**src/rtl/fetch_pc_unit.sv**
```systemverilog
// fetch_pc_unit: registered IF1 next-PC generator with an integrated return
// address stack. Optional redirect event counters are built when the macro
// FETCH_PERF_CNT_EN is defined; otherwise both counter outputs read 0.
module fetch_pc_unit #(
   parameter int              XLEN      = 32,
   parameter logic [XLEN-1:0] RESET_PC  = '0,
   parameter int              RAS_DEPTH = 8,
   localparam int             PW        = $clog2(RAS_DEPTH)
) (
   input  logic            clk,
   input  logic            rst,
   input  logic            stall,
   input  logic            if1_btb_hit,
   input  logic            if1_branch,
   input  logic            if1_jump,
   input  logic            if1_call,
   input  logic            if1_ret,
   input  logic [1:0]      if1_pred,
   input  logic [XLEN-1:0] if1_target,
   input  logic            id_redirect,
   input  logic [XLEN-1:0] id_target,
   input  logic [PW-1:0]   id_ras_ptr,
   input  logic [PW:0]     id_ras_cnt,
   input  logic            ex_redirect,
   input  logic            ex_kill_ex,
   input  logic            ex_jalr,
   input  logic [XLEN-1:0] ex_target,
   input  logic [PW-1:0]   ex_ras_ptr,
   input  logic [PW:0]     ex_ras_cnt,
   output logic [XLEN-1:0] pc,
   output logic [XLEN-1:0] pc_4,
   output logic [XLEN-1:0] next_pc,
   output logic [PW-1:0]   ras_ptr,
   output logic [PW:0]     ras_cnt,
   output logic            if2_flush,
   output logic            id_flush,
   output logic            ex_flush,
   output logic [31:0]     perf_ex_redir,
   output logic [31:0]     perf_id_redir
);

   logic [XLEN-1:0] ras_mem [RAS_DEPTH];
   logic [PW-1:0]   top_idx;
   logic [XLEN-1:0] ras_top;
   logic            ras_nonempty;
   logic            ras_full;
   logic            redirect;
   logic            ras_upd;
   logic            do_push;
   logic            do_repl;
   logic            do_pop;
   logic            unused_pred;

   // Only the taken/not-taken bit of the 2-bit counter matters here.
   assign unused_pred = if1_pred[0];

   assign pc_4         = pc + XLEN'(4);
   assign top_idx      = ras_ptr - PW'(1);
   assign ras_top      = ras_mem[top_idx];
   assign ras_nonempty = (ras_cnt != '0);
   assign ras_full     = (ras_cnt == (PW+1)'(RAS_DEPTH));
   assign redirect     = ex_redirect | id_redirect;

   // Speculative RAS update happens only on an undisturbed, unstalled BTB hit.
   // A call+ret on an empty stack degenerates into a plain push.
   assign ras_upd = ~stall & ~redirect & if1_btb_hit;
   assign do_push = ras_upd & if1_call & (~if1_ret | ~ras_nonempty);
   assign do_repl = ras_upd & if1_call & if1_ret & ras_nonempty;
   assign do_pop  = ras_upd & if1_ret & ~if1_call & ras_nonempty;

   // Next-PC priority mux and flush generation.
   always_comb begin
      next_pc   = pc_4;
      if2_flush = 1'b0;
      id_flush  = 1'b0;
      ex_flush  = 1'b0;
      if (ex_redirect) begin
         next_pc   = {ex_target[XLEN-1:1], ex_target[0] & ~ex_jalr};
         if2_flush = 1'b1;
         id_flush  = 1'b1;
         ex_flush  = ex_kill_ex;
      end else if (id_redirect) begin
         next_pc   = id_target;
         if2_flush = 1'b1;
         id_flush  = 1'b1;
      end else if (if1_btb_hit & if1_ret & ras_nonempty) begin
         next_pc = ras_top;
      end else if (if1_btb_hit & (if1_jump | (if1_branch & if1_pred[1]))) begin
         next_pc = if1_target;
      end
   end

   // PC register: a redirect always loads, even under stall.
   always_ff @(posedge clk or posedge rst) begin
      if (rst)
         pc <= RESET_PC;
      else if (~stall | redirect)
         pc <= next_pc;
   end

   // RAS pointer/count: redirect repairs from the carried snapshot (EX wins).
   always_ff @(posedge clk or posedge rst) begin
      if (rst) begin
         ras_ptr <= '0;
         ras_cnt <= '0;
      end else if (ex_redirect) begin
         ras_ptr <= ex_ras_ptr;
         ras_cnt <= ex_ras_cnt;
      end else if (id_redirect) begin
         ras_ptr <= id_ras_ptr;
         ras_cnt <= id_ras_cnt;
      end else if (do_push) begin
         ras_ptr <= ras_ptr + PW'(1);
         if (!ras_full)
            ras_cnt <= ras_cnt + (PW+1)'(1);
      end else if (do_pop) begin
         ras_ptr <= ras_ptr - PW'(1);
         ras_cnt <= ras_cnt - (PW+1)'(1);
      end
   end

   // RAS entries: a push writes at ptr (overwriting the oldest when full),
   // a call+ret replaces the current top. Contents are never repaired.
   always_ff @(posedge clk or posedge rst) begin
      if (rst) begin
         for (int i = 0; i < RAS_DEPTH; i++)
            ras_mem[i] <= '0;
      end else if (do_push) begin
         ras_mem[ras_ptr] <= pc_4;
      end else if (do_repl) begin
         ras_mem[top_idx] <= pc_4;
      end
   end

`ifdef FETCH_PERF_CNT_EN
   // EX redirect event counter.
   always_ff @(posedge clk or posedge rst) begin
      if (rst)
         perf_ex_redir <= '0;
      else if (ex_redirect)
         perf_ex_redir <= perf_ex_redir + 32'd1;
   end

   // ID redirect counter; only counts when EX is not also redirecting.
   always_ff @(posedge clk or posedge rst) begin
      if (rst)
         perf_id_redir <= '0;
      else if (id_redirect & ~ex_redirect)
         perf_id_redir <= perf_id_redir + 32'd1;
   end
`else
   assign perf_ex_redir = 32'd0;
   assign perf_id_redir = 32'd0;
`endif

endmodule

```
**config.mk**
```make
export PLATFORM = asap7
export DESIGN_NAME = fetch_pc_unit
export DESIGN_NICKNAME = d
export VERILOG_FILES = /design/src/rtl/fetch_pc_unit.sv
export SDC_FILE = /design/constraint.sdc
export NUM_CORES = 1
export LEC_CHECK = 0
export ABC_AREA = 0
export BUFFER_PORTS_ARGS = -buffer_cell BUFx2_ASAP7_75t_R
export CAP_MARGIN = 0
export CELL_PAD_IN_SITES_DETAIL_PLACEMENT = 1
export CELL_PAD_IN_SITES_GLOBAL_PLACEMENT = 1
export CORE_MARGIN = 1
export CORE_UTILIZATION = 50
export CORNER = BC
export CTS_CLUSTER_DIAMETER = 8
export DETAILED_ROUTE_END_ITERATION = 16
export GPL_TIMING_DRIVEN = 0
export PLACE_DENSITY = 0.94
export SETUP_SLACK_MARGIN = 30.0
export SYNTH_ARGS = -nofsm -noshare
export SYNTH_HDL_FRONTEND = slang
export SYNTH_SLANG_ARGS = --single-unit
```
**constraint.sdc**
```tcl
# times in ps, capacitances in fF
create_clock -name clk -period 1140 [get_ports clk]
set_clock_uncertainty 20 [all_clocks]
set_input_delay 228 -clock clk [delete_from_list [all_inputs] [get_ports clk]]
set_output_delay 228 -clock clk [all_outputs]
set_load 1 [all_outputs]
```
# After elaboration in Yosys (flattened, before gate mapping)
# Cells that the tools add are included.
totals:
  register_bits: 295
  in_bits: 124
  out_inout_bits: 170
  word_cells: 81
classes:
  addsub: 5
  n_lt_le_gt_ge: 4
  n_eq_ne: 2
  mux: 27
  bitwise: 26
  reduce_logical: 6
op_table:
  columns: ["cell", "count"]
  rows:
  - ["$bwmux W256", 2]
  - ["$mux W256", 2]
  - ["$mux W32", 8]
  - ["$demux W32 S3", 2]
  - ["$bmux W32 S3", 1]
  - ["$add A32 B3 Y32 const B", 1]
  - ["$mux W4", 5]
  - ["$and A1 B1 Y1", 14]
  - ["$mux W3", 4]
  - ["$ge A4 B4 Y1 const B", 2]
  - ["$lt A4 B1 Y1 const B", 2]
  - ["$not A3 Y4", 2]
  - ["$reduce_bool A4 Y1", 2]
  - ["$not A1 Y1", 6]
  - ["$add A4 B1 Y4 const B", 1]
  - ["$eq A4 B4 Y1 const B", 1]
  - ["$ne A4 B4 Y1 const B", 1]
  - ["$or A1 B1 Y1", 4]
  - ["$sub A4 B1 Y4 const B", 1]
  - ["$add A3 B1 Y3 const B", 1]
  - ["$mux W1", 3]
  - ["$sub A3 B1 Y3 const B", 1]
  - ["$logic_and A1 B1 Y1", 2]
  - ["$reduce_and A2 Y1", 1]
  - ["$reduce_bool A2 Y1", 1]

# Depth between registers and ports, before layout
# Gate-level depths: netlist of run 1.
logic_depth:
  ltp_word: 11
  ltp_mapped: 11
  depth_no_buf: 10

# Worst setup path before layout of run 1
# No wires, ideal clock.
synth_timing:
  kind: "input to output"
  from: "in if1_btb_hit"
  to: "out next_pc[31]"
  arrival_time_ps: 391.6
  path_slack_ps: 500.4
  cell_stages: 8
  n_path_buf: 1
  path_cell_list: "BUFx2 -> NAND2x1 -> NOR2x1 -> AND2x2 -> OA21x2 -> OR3x1 -> OR4x1 -> AO22x1"
synth_via:
  elab_chain_len: 5
  elab_cells_between_ends: 7
synth_rtl:
  columns: ["element", "line_no", "text"]
  rows:
  - ["start: declaration", "13", "input logic if1_btb_hit,"]
  - ["$and A1 B1 Y1, on equally long branches", "88, 86", null]
  - ["$mux W32 or $and A1 B1 Y1 (tied branches)", "88, 86", null]
  - ["$mux W32 *", "86", "end else if (if1_btb_hit & if1_ret & ras_nonempty) begin"]
  - ["$mux W32 *", "82", "end else if (id_redirect) begin"]
  - ["$mux W32 *", "77", "if (ex_redirect) begin"]
  - ["end: declaration", "32", "output logic [XLEN-1:0] next_pc,"]
# Mark *: on every way between the ends. The rest lies on a longest branch, timed or not.

# Worst setup path after layout of run 1
# Ends and elaborated chain as after synthesis.

==> impl_metrics.csv, run 1 <==
group,metric,value,unit
power,ir_drop,1450,µV
outcome,status,"finished clean",
floorplan,die_height,25.0,µm
synth,synth_largest_type_area_fraction,0.424,
sta,setup_viol_count_final,0,
sta,fmax,1430,MHz
floorplan,core_area,519,µm²
synth,synth.area.top_cells,"DFFASRHQNx1_ASAP7_75t_R 42%, AO21x1_ASAP7_75t_R 7.9%, NAND2x1_ASAP7_75t_R 7.8%, OA21x2_ASAP7_75t_R 7.8%, OA211x2_ASAP7_75t_R 6.0%",
flow_run,cap_violations,0,
placed_design,post-place-cells,2727,
clock_network,postCtsResizedCells,0,
synth,post_synth.cell_area_avg,0.134,µm²
worst_setup_path,r2r-end,"ras_mem[133]",
floorplan,placement_rows,84,
floorplan,initial_core_util,0.508,
cells_and_area,n_fill_cell,3863,
clock_network,htree_num_levels,1,
clock_network,post-cts-setup-buffers,0,
worst_setup_path,critical_path.reg2reg.startpoint,"ras_ptr[1]",
global_route,grt_start_max_net_pins,60,
synth,post_synth_instance_area,264,µm²
clock_network,clk-insertion-delay-late,74,ps
synth,ys_types,43,
worst_setup_path,worstPathMaxFanout,10,
worst_setup_path,critPathMaxStageDelay,35,ps
clock_network,ctsRootBufferMaster,"BUFx8_ASAP7_75t_R",
cells_and_area,num-nets-final,2710,
drt,wl_per_cell,3.49,µm
worst_setup_path,crit_path_cell_trace,"BUFx2 -> NAND2x1 -> NOR2x1 -> AND2x2 -> OA21x2 -> OR3x1 -> OR4x1 -> AO22x1 -> BUFx2",
placed_design,gp_congestion,0.655,
hold_path,worst_hold_path.num_cells,2,
drt,vias_per_cell,8.45,
synth,post_synthesis_cell_type_with_the_largest_combined_area,"DFFASRHQNx1_ASAP7_75t_R",
sta,max_slew_headroom,0.565,
drt,dr_total_vias,23400,
clock_network,bufs_on_longest_clock_path,3,
global_route,overflow,0,
drt,postRouteAntennaNets,0,
placed_design,hpwl,6980,µm
power,static-leakage-power,171,nW
sta,timing_worst_slew_pin_value,139,ps
clock_network,clock_tree_from_tritoncts,"built",
worst_setup_path,worst_setup_path_end_kind,"output pin",
clock_network,numCtsBuffers,24,
power,power-per-cell-area,4330,nW/µm²
synth,synth_seq_area_share,0.424,
worst_setup_path,cp_data_required_time,892,ps
drt,drt_iter0_drc,730,
floorplan,chip_width,25.0,µm
floorplan,top_level_ports,294,
cells_and_area,area_growth,19.1,%
worst_setup_path,crit_type,"in -> out",
worst_setup_path,worst-r2r-setup-slack,781,ps
global_route,grt_first_pass_wirelength,13600,µm
worst_setup_path,critical_path.startpoint_type,"input port",
global_route,grt_pass1_vias,21300,
drt,route.detailed.drc,0,
worst_setup_path,worst-r2r-cell-count,10,
clock_network,post_cts_hold_buffer_count,0,
placed_design,buffer_ports.inserted,225,
cells_and_area,final_common_cell,"BUFx2_ASAP7_75t_R",
worst_setup_path,path_common_cell,"BUFx2_ASAP7_75t_R",
sta,rsz_0062_raised_after_global_routing,"no",
clock_network,cts.reportedPaths.clkPinSlew,13,ps
cells_and_area,layout_common_cells,"436 x BUFx2_ASAP7_75t_R, 295 x DFFASRHQNx1_ASAP7_75t_R, 295 x TIEHIx1_ASAP7_75t_R",
sta,finalHoldViolCount,0,
cells_and_area,drive_above_1_share,0.375,
synth,async_flop_share,1.00,
synth,syn_inst,1972,
worst_setup_path,worst-endpoint-arrival,449,ps
cells_and_area,antenna_cells_inserted,0,
sta,fin_crit,697,ps
worst_setup_path,crit_path_top_delay_cell,"AND2x2_ASAP7_75t_R",
hold_path,timing.hold.worst_endpoint,"ras_mem[33]",
cells_and_area,layoutNonFillerInstCount,2771,
synth,synth_warnings,1,
hold_path,hold_path.class,"reg -> reg",
synth,synth_top_flop_cell,"DFFASRHQNx1_ASAP7_75t_R",
floorplan,die_outline_area,623,µm²
sta,layout_worst_path_cycle_share,0.612,
drt,wl,9670,µm
drt,drt_first_pass_iters,4,
sta,timing_max_transition_violations_final,0,
clock_network,clock-sinks,295,
sta,aggregate_negative_setup_slack,0,ps
hold_path,hold_path_startpoint,"pc[1]",
synth,yosys_register_bits,295,
global_route,track_usage,0.181,
state kept, by name, summed over array words and instances (netlist names):
name,flops
ras_cnt,4
ras_ptr,3
pc,32
ras_mem,256
synth_stat cells (2+ instances only):
cell type / count
OA211x2_ASAP7_75t_R: 136
INVx1_ASAP7_75t_R: 173
OA22x2_ASAP7_75t_R: 9
OA222x2_ASAP7_75t_R: 3
OAI22x1_ASAP7_75t_R: 2
AO32x1_ASAP7_75t_R: 5
AO22x1_ASAP7_75t_R: 12
OR3x1_ASAP7_75t_R: 95
BUFx3_ASAP7_75t_R: 7
AOI21x1_ASAP7_75t_R: 9
AO21x1_ASAP7_75t_R: 239
AO22x2_ASAP7_75t_R: 2
BUFx2_ASAP7_75t_R: 210
OR4x1_ASAP7_75t_R: 19
XNOR2x2_ASAP7_75t_R: 26
NOR2x1_ASAP7_75t_R: 66
OR5x1_ASAP7_75t_R: 3
AND2x2_ASAP7_75t_R: 54
AO221x1_ASAP7_75t_R: 15
OA31x2_ASAP7_75t_R: 3
OR2x2_ASAP7_75t_R: 29
AND4x1_ASAP7_75t_R: 13
AND3x1_ASAP7_75t_R: 58
NOR2x2_ASAP7_75t_R: 2
NAND2x1_ASAP7_75t_R: 236
AOI211x1_ASAP7_75t_R: 2
AO31x2_ASAP7_75t_R: 12
OAI21x1_ASAP7_75t_R: 23
DFFASRHQNx1_ASAP7_75t_R: 295
OA21x2_ASAP7_75t_R: 201
metal layers:
| layer | vias to the layer above | routed length [µm] | track usage |
|---|---|---|---|
| M1 | 7541 | - | - |
| M2 | 12600 | 2570 | 0.376 |
| M3 | 2784 | 4720 | 0.382 |
| M4 | 414 | 1930 | 0.0768 |
| M5 | 15 | 428 | 0.0517 |
| M6 | 7 | 10 | 0.000101 |
| M7 | - | 13 | 0.00216 |
through the flow:
step	util	cell area, µm²	power [mW]	setup slack, ps	hold slack, ps
final	0.605	314	1.36	443	27.2
after global routing	0.605	314	1.38	444	28.9
after CTS	0.605	314	1.35	450	27.0
after detailed placement	0.582	302	0.948	450	27.6
after global placement	0.579	301	0.951	153	27.4
after floorplan	-	279	0.859	329	24.8
cell families (layout without fill, tap and decap cells):
| family | Yosys count | after routing | share of synthesized area |
|---|---|---|---|
| compound gates | 677 | 677 | 0.274 |
| xor+xnor | 27 | 27 | 0.0164 |
| fa+ha+maj | 1 | 1 | 0.000774 |
| buf+inv | 393 | 667 | 0.0903 |
| flops | 295 | 295 | 0.424 |
| other cells | 2 | 359 | 0.000332 |
| simple gates | 577 | 577 | 0.194 |
report_power, final:
| group | internal, mW | total, mW | leakage, nW | switching [mW] |
|---|---|---|---|---|
| clock network | 0.215 | 0.403 | 9.87 | 0.188 |
| registers | 0.433 | 0.488 | 35.2 | 0.0548 |
| logic | 0.230 | 0.470 | 125 | 0.239 |
| total | 0.879 | 1.36 | 171 | 0.482 |
critical path, delay by kind of cell:
family | cells | cell delay [ps]
buf+inv | 2 | 36
simple gates | 5 | 138
compound gates | 2 | 40
worst max-delay path by stage:
stage / startpoint / endpoint / slack [ps] / cells after the start
global placement: rst / pc[14] / 153 / 2
global route: if1_btb_hit / next_pc[31] / 444 / 9
finish: if1_btb_hit / next_pc[31] / 443 / 9
CTS: if1_btb_hit / next_pc[31] / 450 / 9
floorplan: rst / pc[0] / 329 / 1
detailed placement: if1_btb_hit / next_pc[31] / 450 / 9
final cells by class:
cell class              count  area, µm²  share of cell area
clock inverters            16       3.67              0.0117
flip-flops and latches    295        112               0.356
well taps                 168       4.90              0.0156
clock buffers              28       8.06              0.0257
tie cells                 359       15.7              0.0500
inverters                 174       7.65              0.0244
multi-input cells        1282        128               0.408
plain buffers             219       16.2              0.0515
repair buffers            230       18.0              0.0573
(Power assumes the default switching activity.)
==> run 2: changes to the inputs <==
--- a/config.mk
+++ b/config.mk
@@ -5,18 +5,18 @@
 export SDC_FILE = /design/constraint.sdc
 export NUM_CORES = 1
 export LEC_CHECK = 0
-export ABC_AREA = 0
+export ABC_AREA = 1
 export BUFFER_PORTS_ARGS = -buffer_cell BUFx2_ASAP7_75t_R
 export CAP_MARGIN = 0
 export CELL_PAD_IN_SITES_DETAIL_PLACEMENT = 1
 export CELL_PAD_IN_SITES_GLOBAL_PLACEMENT = 1
 export CORE_MARGIN = 1
-export CORE_UTILIZATION = 50
+export CORE_UTILIZATION = 47
 export CORNER = BC
 export CTS_CLUSTER_DIAMETER = 8
 export DETAILED_ROUTE_END_ITERATION = 16
 export GPL_TIMING_DRIVEN = 0
-export PLACE_DENSITY = 0.94
+export PLACE_DENSITY = 0.89
 export SETUP_SLACK_MARGIN = 30.0
 export SYNTH_ARGS = -nofsm -noshare
 export SYNTH_HDL_FRONTEND = slang
==> constraint.sdc (replaced) <==
# times in ps, capacitances in fF
create_clock -name clk -period 690 [get_ports clk]
set_clock_uncertainty 20 [all_clocks]
set_input_delay 138 -clock clk [delete_from_list [all_inputs] [get_ports clk]]
set_output_delay 138 -clock clk [all_outputs]
set_load 1 [all_outputs]
==> impl_metrics.csv, run 2 <==
group,metric,value,unit
global_route,grt_pass1_vias,20200,
cells_and_area,antenna_cells_inserted,0,
cells_and_area,seq_area,112,µm²
synth,synth_top_flop_cell,"DFFASRHQNx1_ASAP7_75t_R",
global_route,grt_start_max_net_pins,102,
floorplan,chip_width,25.9,µm
drt,wl,8540,µm
power,seq_power_share,0.394,
drt,drt_iter0_drc,465,
sta,setup_viol_count_final,0,
clock_network,post-cts-setup-buffers,0,
floorplan,top_level_ports,294,
worst_setup_path,worst-endpoint-arrival,365,ps
synth,yosys_register_bits,295,
worst_setup_path,crit_type,"reg -> out",
cells_and_area,num-nets-final,2795,
sta,timing_worst_slew_pin_value,221,ps
synth,post_synth.cell_area_avg,0.131,µm²
cells_and_area,drive_above_1_share,0.259,
clock_network,ctsRootBufferMaster,"BUFx8_ASAP7_75t_R",
placed_design,buffer_ports.inserted,227,
floorplan,core_area,567,µm²
worst_setup_path,worst_setup_path_end_kind,"output pin",
clock_network,htree_num_levels,1,
drt,wl_per_cell,2.99,µm
clock_network,numCtsBuffers,21,
drt,route.detailed.drc,0,
global_route,grt_first_pass_wirelength,12400,µm
global_route,overflow,0,
sta,layout_worst_path_cycle_share,0.758,
power,switching_share,0.375,
synth,ys_types,40,
clock_network,cts.reportedPaths.clkPinSlew,16,ps
worst_setup_path,cp_data_required_time,532,ps
floorplan,die_height,25.9,µm
synth,syn_inst,2061,
hold_path,hold_path.class,"reg -> reg",
power,ir_drop,2920,µV
clock_network,clock-sinks,295,
sta,fin_crit,523,ps
synth,synth_seq_area_share,0.415,
drt,wirelength_m2,2530,µm
clock_network,post_cts_hold_buffer_count,0,
sta,aggregate_negative_setup_slack,0,ps
floorplan,die_outline_area,673,µm²
clock_network,postCtsResizedCells,0,
sta,max_slew_headroom,0.308,
synth,yosys.cell_count.top_type,"NOR2x1_ASAP7_75t_R",
placed_design,gp_congestion,0.630,
global_route,track_usage,0.151,
cells_and_area,area_growth,17.6,%
synth,synth_warnings,1,
placed_design,hpwl,6510,µm
floorplan,initial_core_util,0.475,
power,static-leakage-power,154,nW
synth,synth.area.top_cells,"DFFASRHQNx1_ASAP7_75t_R 42%, NOR2x1_ASAP7_75t_R 10%, AO21x1_ASAP7_75t_R 7.9%, AOI21x1_ASAP7_75t_R 6.1%, INVx1_ASAP7_75t_R 4.4%",
synth,async_flop_share,1.00,
drt,total_length_of_routed_m3_wires,4350,µm
drt,vias_per_cell,7.55,
cells_and_area,largest_register,"ras_mem",
synth,post_synthesis_cell_type_with_the_largest_combined_area,"DFFASRHQNx1_ASAP7_75t_R",
cells_and_area,footprint_of_the_multi_input_gates,130,µm²
sta,hold_ws,20.2,ps
floorplan,placement_rows,88,
drt,dr_total_vias,21600,
worst_setup_path,worstPathMaxFanout,10,
power,power-per-cell-area,7250,nW/µm²
clock_network,clk-insertion-delay-late,71,ps
outcome,status,"finished clean",
sta,rsz_0062_raised_after_global_routing,"no",
cells_and_area,largest_register_ff_count,256,
drt,route.m4.wl,1420,µm
synth,post_synth_instance_area,269,µm²
sta,timing_max_transition_violations_final,0,
drt,postRouteAntennaNets,0,
power,power_frac_clock,0.251,
power,cellInternalPower,1.43,mW
synth,synth_largest_type_area_fraction,0.415,
worst_setup_path,critical_path.startpoint_type,"flip-flop",
power,power.net_switching,0.861,mW
synth,yosys-top-cells-count,"320 x NOR2x1_ASAP7_75t_R, 295 x DFFASRHQNx1_ASAP7_75t_R, 274 x INVx1_ASAP7_75t_R",
sta,finalHoldViolCount,0,
clock_network,bufs_on_longest_clock_path,3,
cells_and_area,layout_common_cells,"383 x BUFx2_ASAP7_75t_R, 320 x NOR2x1_ASAP7_75t_R, 295 x DFFASRHQNx1_ASAP7_75t_R, 295 x TIEHIx1_ASAP7_75t_R, 273 x INVx1_ASAP7_75t_R",
sta,fmax,1910,MHz
drt,drt_first_pass_iters,4,
power,combPwrFrac,0.356,
clock_network,clock_tree_from_tritoncts,"built",
cells_and_area,final_common_cell,"BUFx2_ASAP7_75t_R",
flow_run,cap_violations,0,
cells_and_area,layout_top_registers,"ras_mem: 256 flops, pc: 32 flops, ras_cnt: 4 flops",
cells_and_area,n_fill_cell,4187,
-- run 2: changes by cell type in the layout (fill, tap and decap cells not counted), moves of 26 or more --
cell / change
NOR2x1_ASAP7_75t_R: +254
OA211x2_ASAP7_75t_R: -134
AOI21x1_ASAP7_75t_R: +132
OA21x2_ASAP7_75t_R: -127
NAND2x1_ASAP7_75t_R: -105
INVx1_ASAP7_75t_R: +101
OR3x1_ASAP7_75t_R: -88
OAI21x1_ASAP7_75t_R: +63
BUFx2_ASAP7_75t_R: -53
AND3x1_ASAP7_75t_R: -51
OAI22x1_ASAP7_75t_R: +42
AND2x2_ASAP7_75t_R: +30
AOI22x1_ASAP7_75t_R: +28
XNOR2x2_ASAP7_75t_R: -26
-- run 2: cells by family after synthesis --
group,share of synthesized area
buf+inv,0.102
flops,0.415
simple gates,0.206
fa+ha+maj,0.000758
xor+xnor,0.0101
other cells,0.000325
compound gates,0.266
-- run 2: layout make-up --
type	count	share of cell area
clock buffer	24	0.0214
timing repair buffer	229	0.0543
tie	359	0.0496
sequential	295	0.353
buffer	189	0.0459
inverter	288	0.0408
tap	176	0.0162
multi-input combinational	1287	0.411
clock inverter	12	0.00828
-- run 2: worst max-delay path, stage by stage (launching register included) --
cell and delay [ps]:
DFFASRHQNx1_ASAP7_75t_R 40, BUFx3_ASAP7_75t_R 25, NAND2x2_ASAP7_75t_R 32, INVx1_ASAP7_75t_R 21
BUFx2_ASAP7_75t_R 32, BUFx3_ASAP7_75t_R 31, AOI22x1_ASAP7_75t_R 19, AOI21x1_ASAP7_75t_R 11
AOI211x1_ASAP7_75t_R 21, OAI21x1_ASAP7_75t_R 14, AOI21x1_ASAP7_75t_R 15, INVx1_ASAP7_75t_R 7
BUFx2_ASAP7_75t_R 14
-- run 2: worst paths after layout --
path	start	end	slack (ps)	depth (start not counted)
min in group asynchronous	rst	ras_mem[83]	67	2
max	ras_ptr[0]	next_pc[8]	167	12
min	ras_mem[176]	ras_mem[176]	20	1
min reg2reg	ras_mem[176]	ras_mem[176]	20	1
max reg2reg	ras_cnt[1]	ras_cnt[2]	370	10
max in group asynchronous	rst	pc[6]	441	3
-- run 2: stage by stage --
| step | cells | power [mW] | utilization | area [µm²] | setup slack, ps |
|---|---|---|---|---|---|
| final | 2859 | 2.30 | 0.559 | 317 | 167 |
| after global routing | 2859 | 2.35 | 0.559 | 317 | 162 |
| after CTS | 2859 | 2.28 | 0.559 | 317 | 176 |
| after detailed placement | 2823 | 1.72 | 0.542 | 307 | 193 |
| after global placement | 2821 | 1.71 | 0.541 | 307 | 138 |
| after floorplan | 2418 | 1.56 | - | 285 | 254 |
-- run 2: power groups by stage --
stage,logic (mW),registers [mW],clock network (mW)
global route,0.846,0.911,0.590
finish,0.816,0.904,0.576
floorplan,0.651,0.908,0
CTS,0.807,0.903,0.571
global placement,0.788,0.920,0
detailed placement,0.802,0.915,0
-- run 2: layer usage --
metal | track usage | share of wire
M7 | 0 | 0.00070
M6 | 0 | 0
M5 | 0.0254 | 0.026
M4 | 0.0542 | 0.17
M3 | 0.327 | 0.51
M2 | 0.328 | 0.30
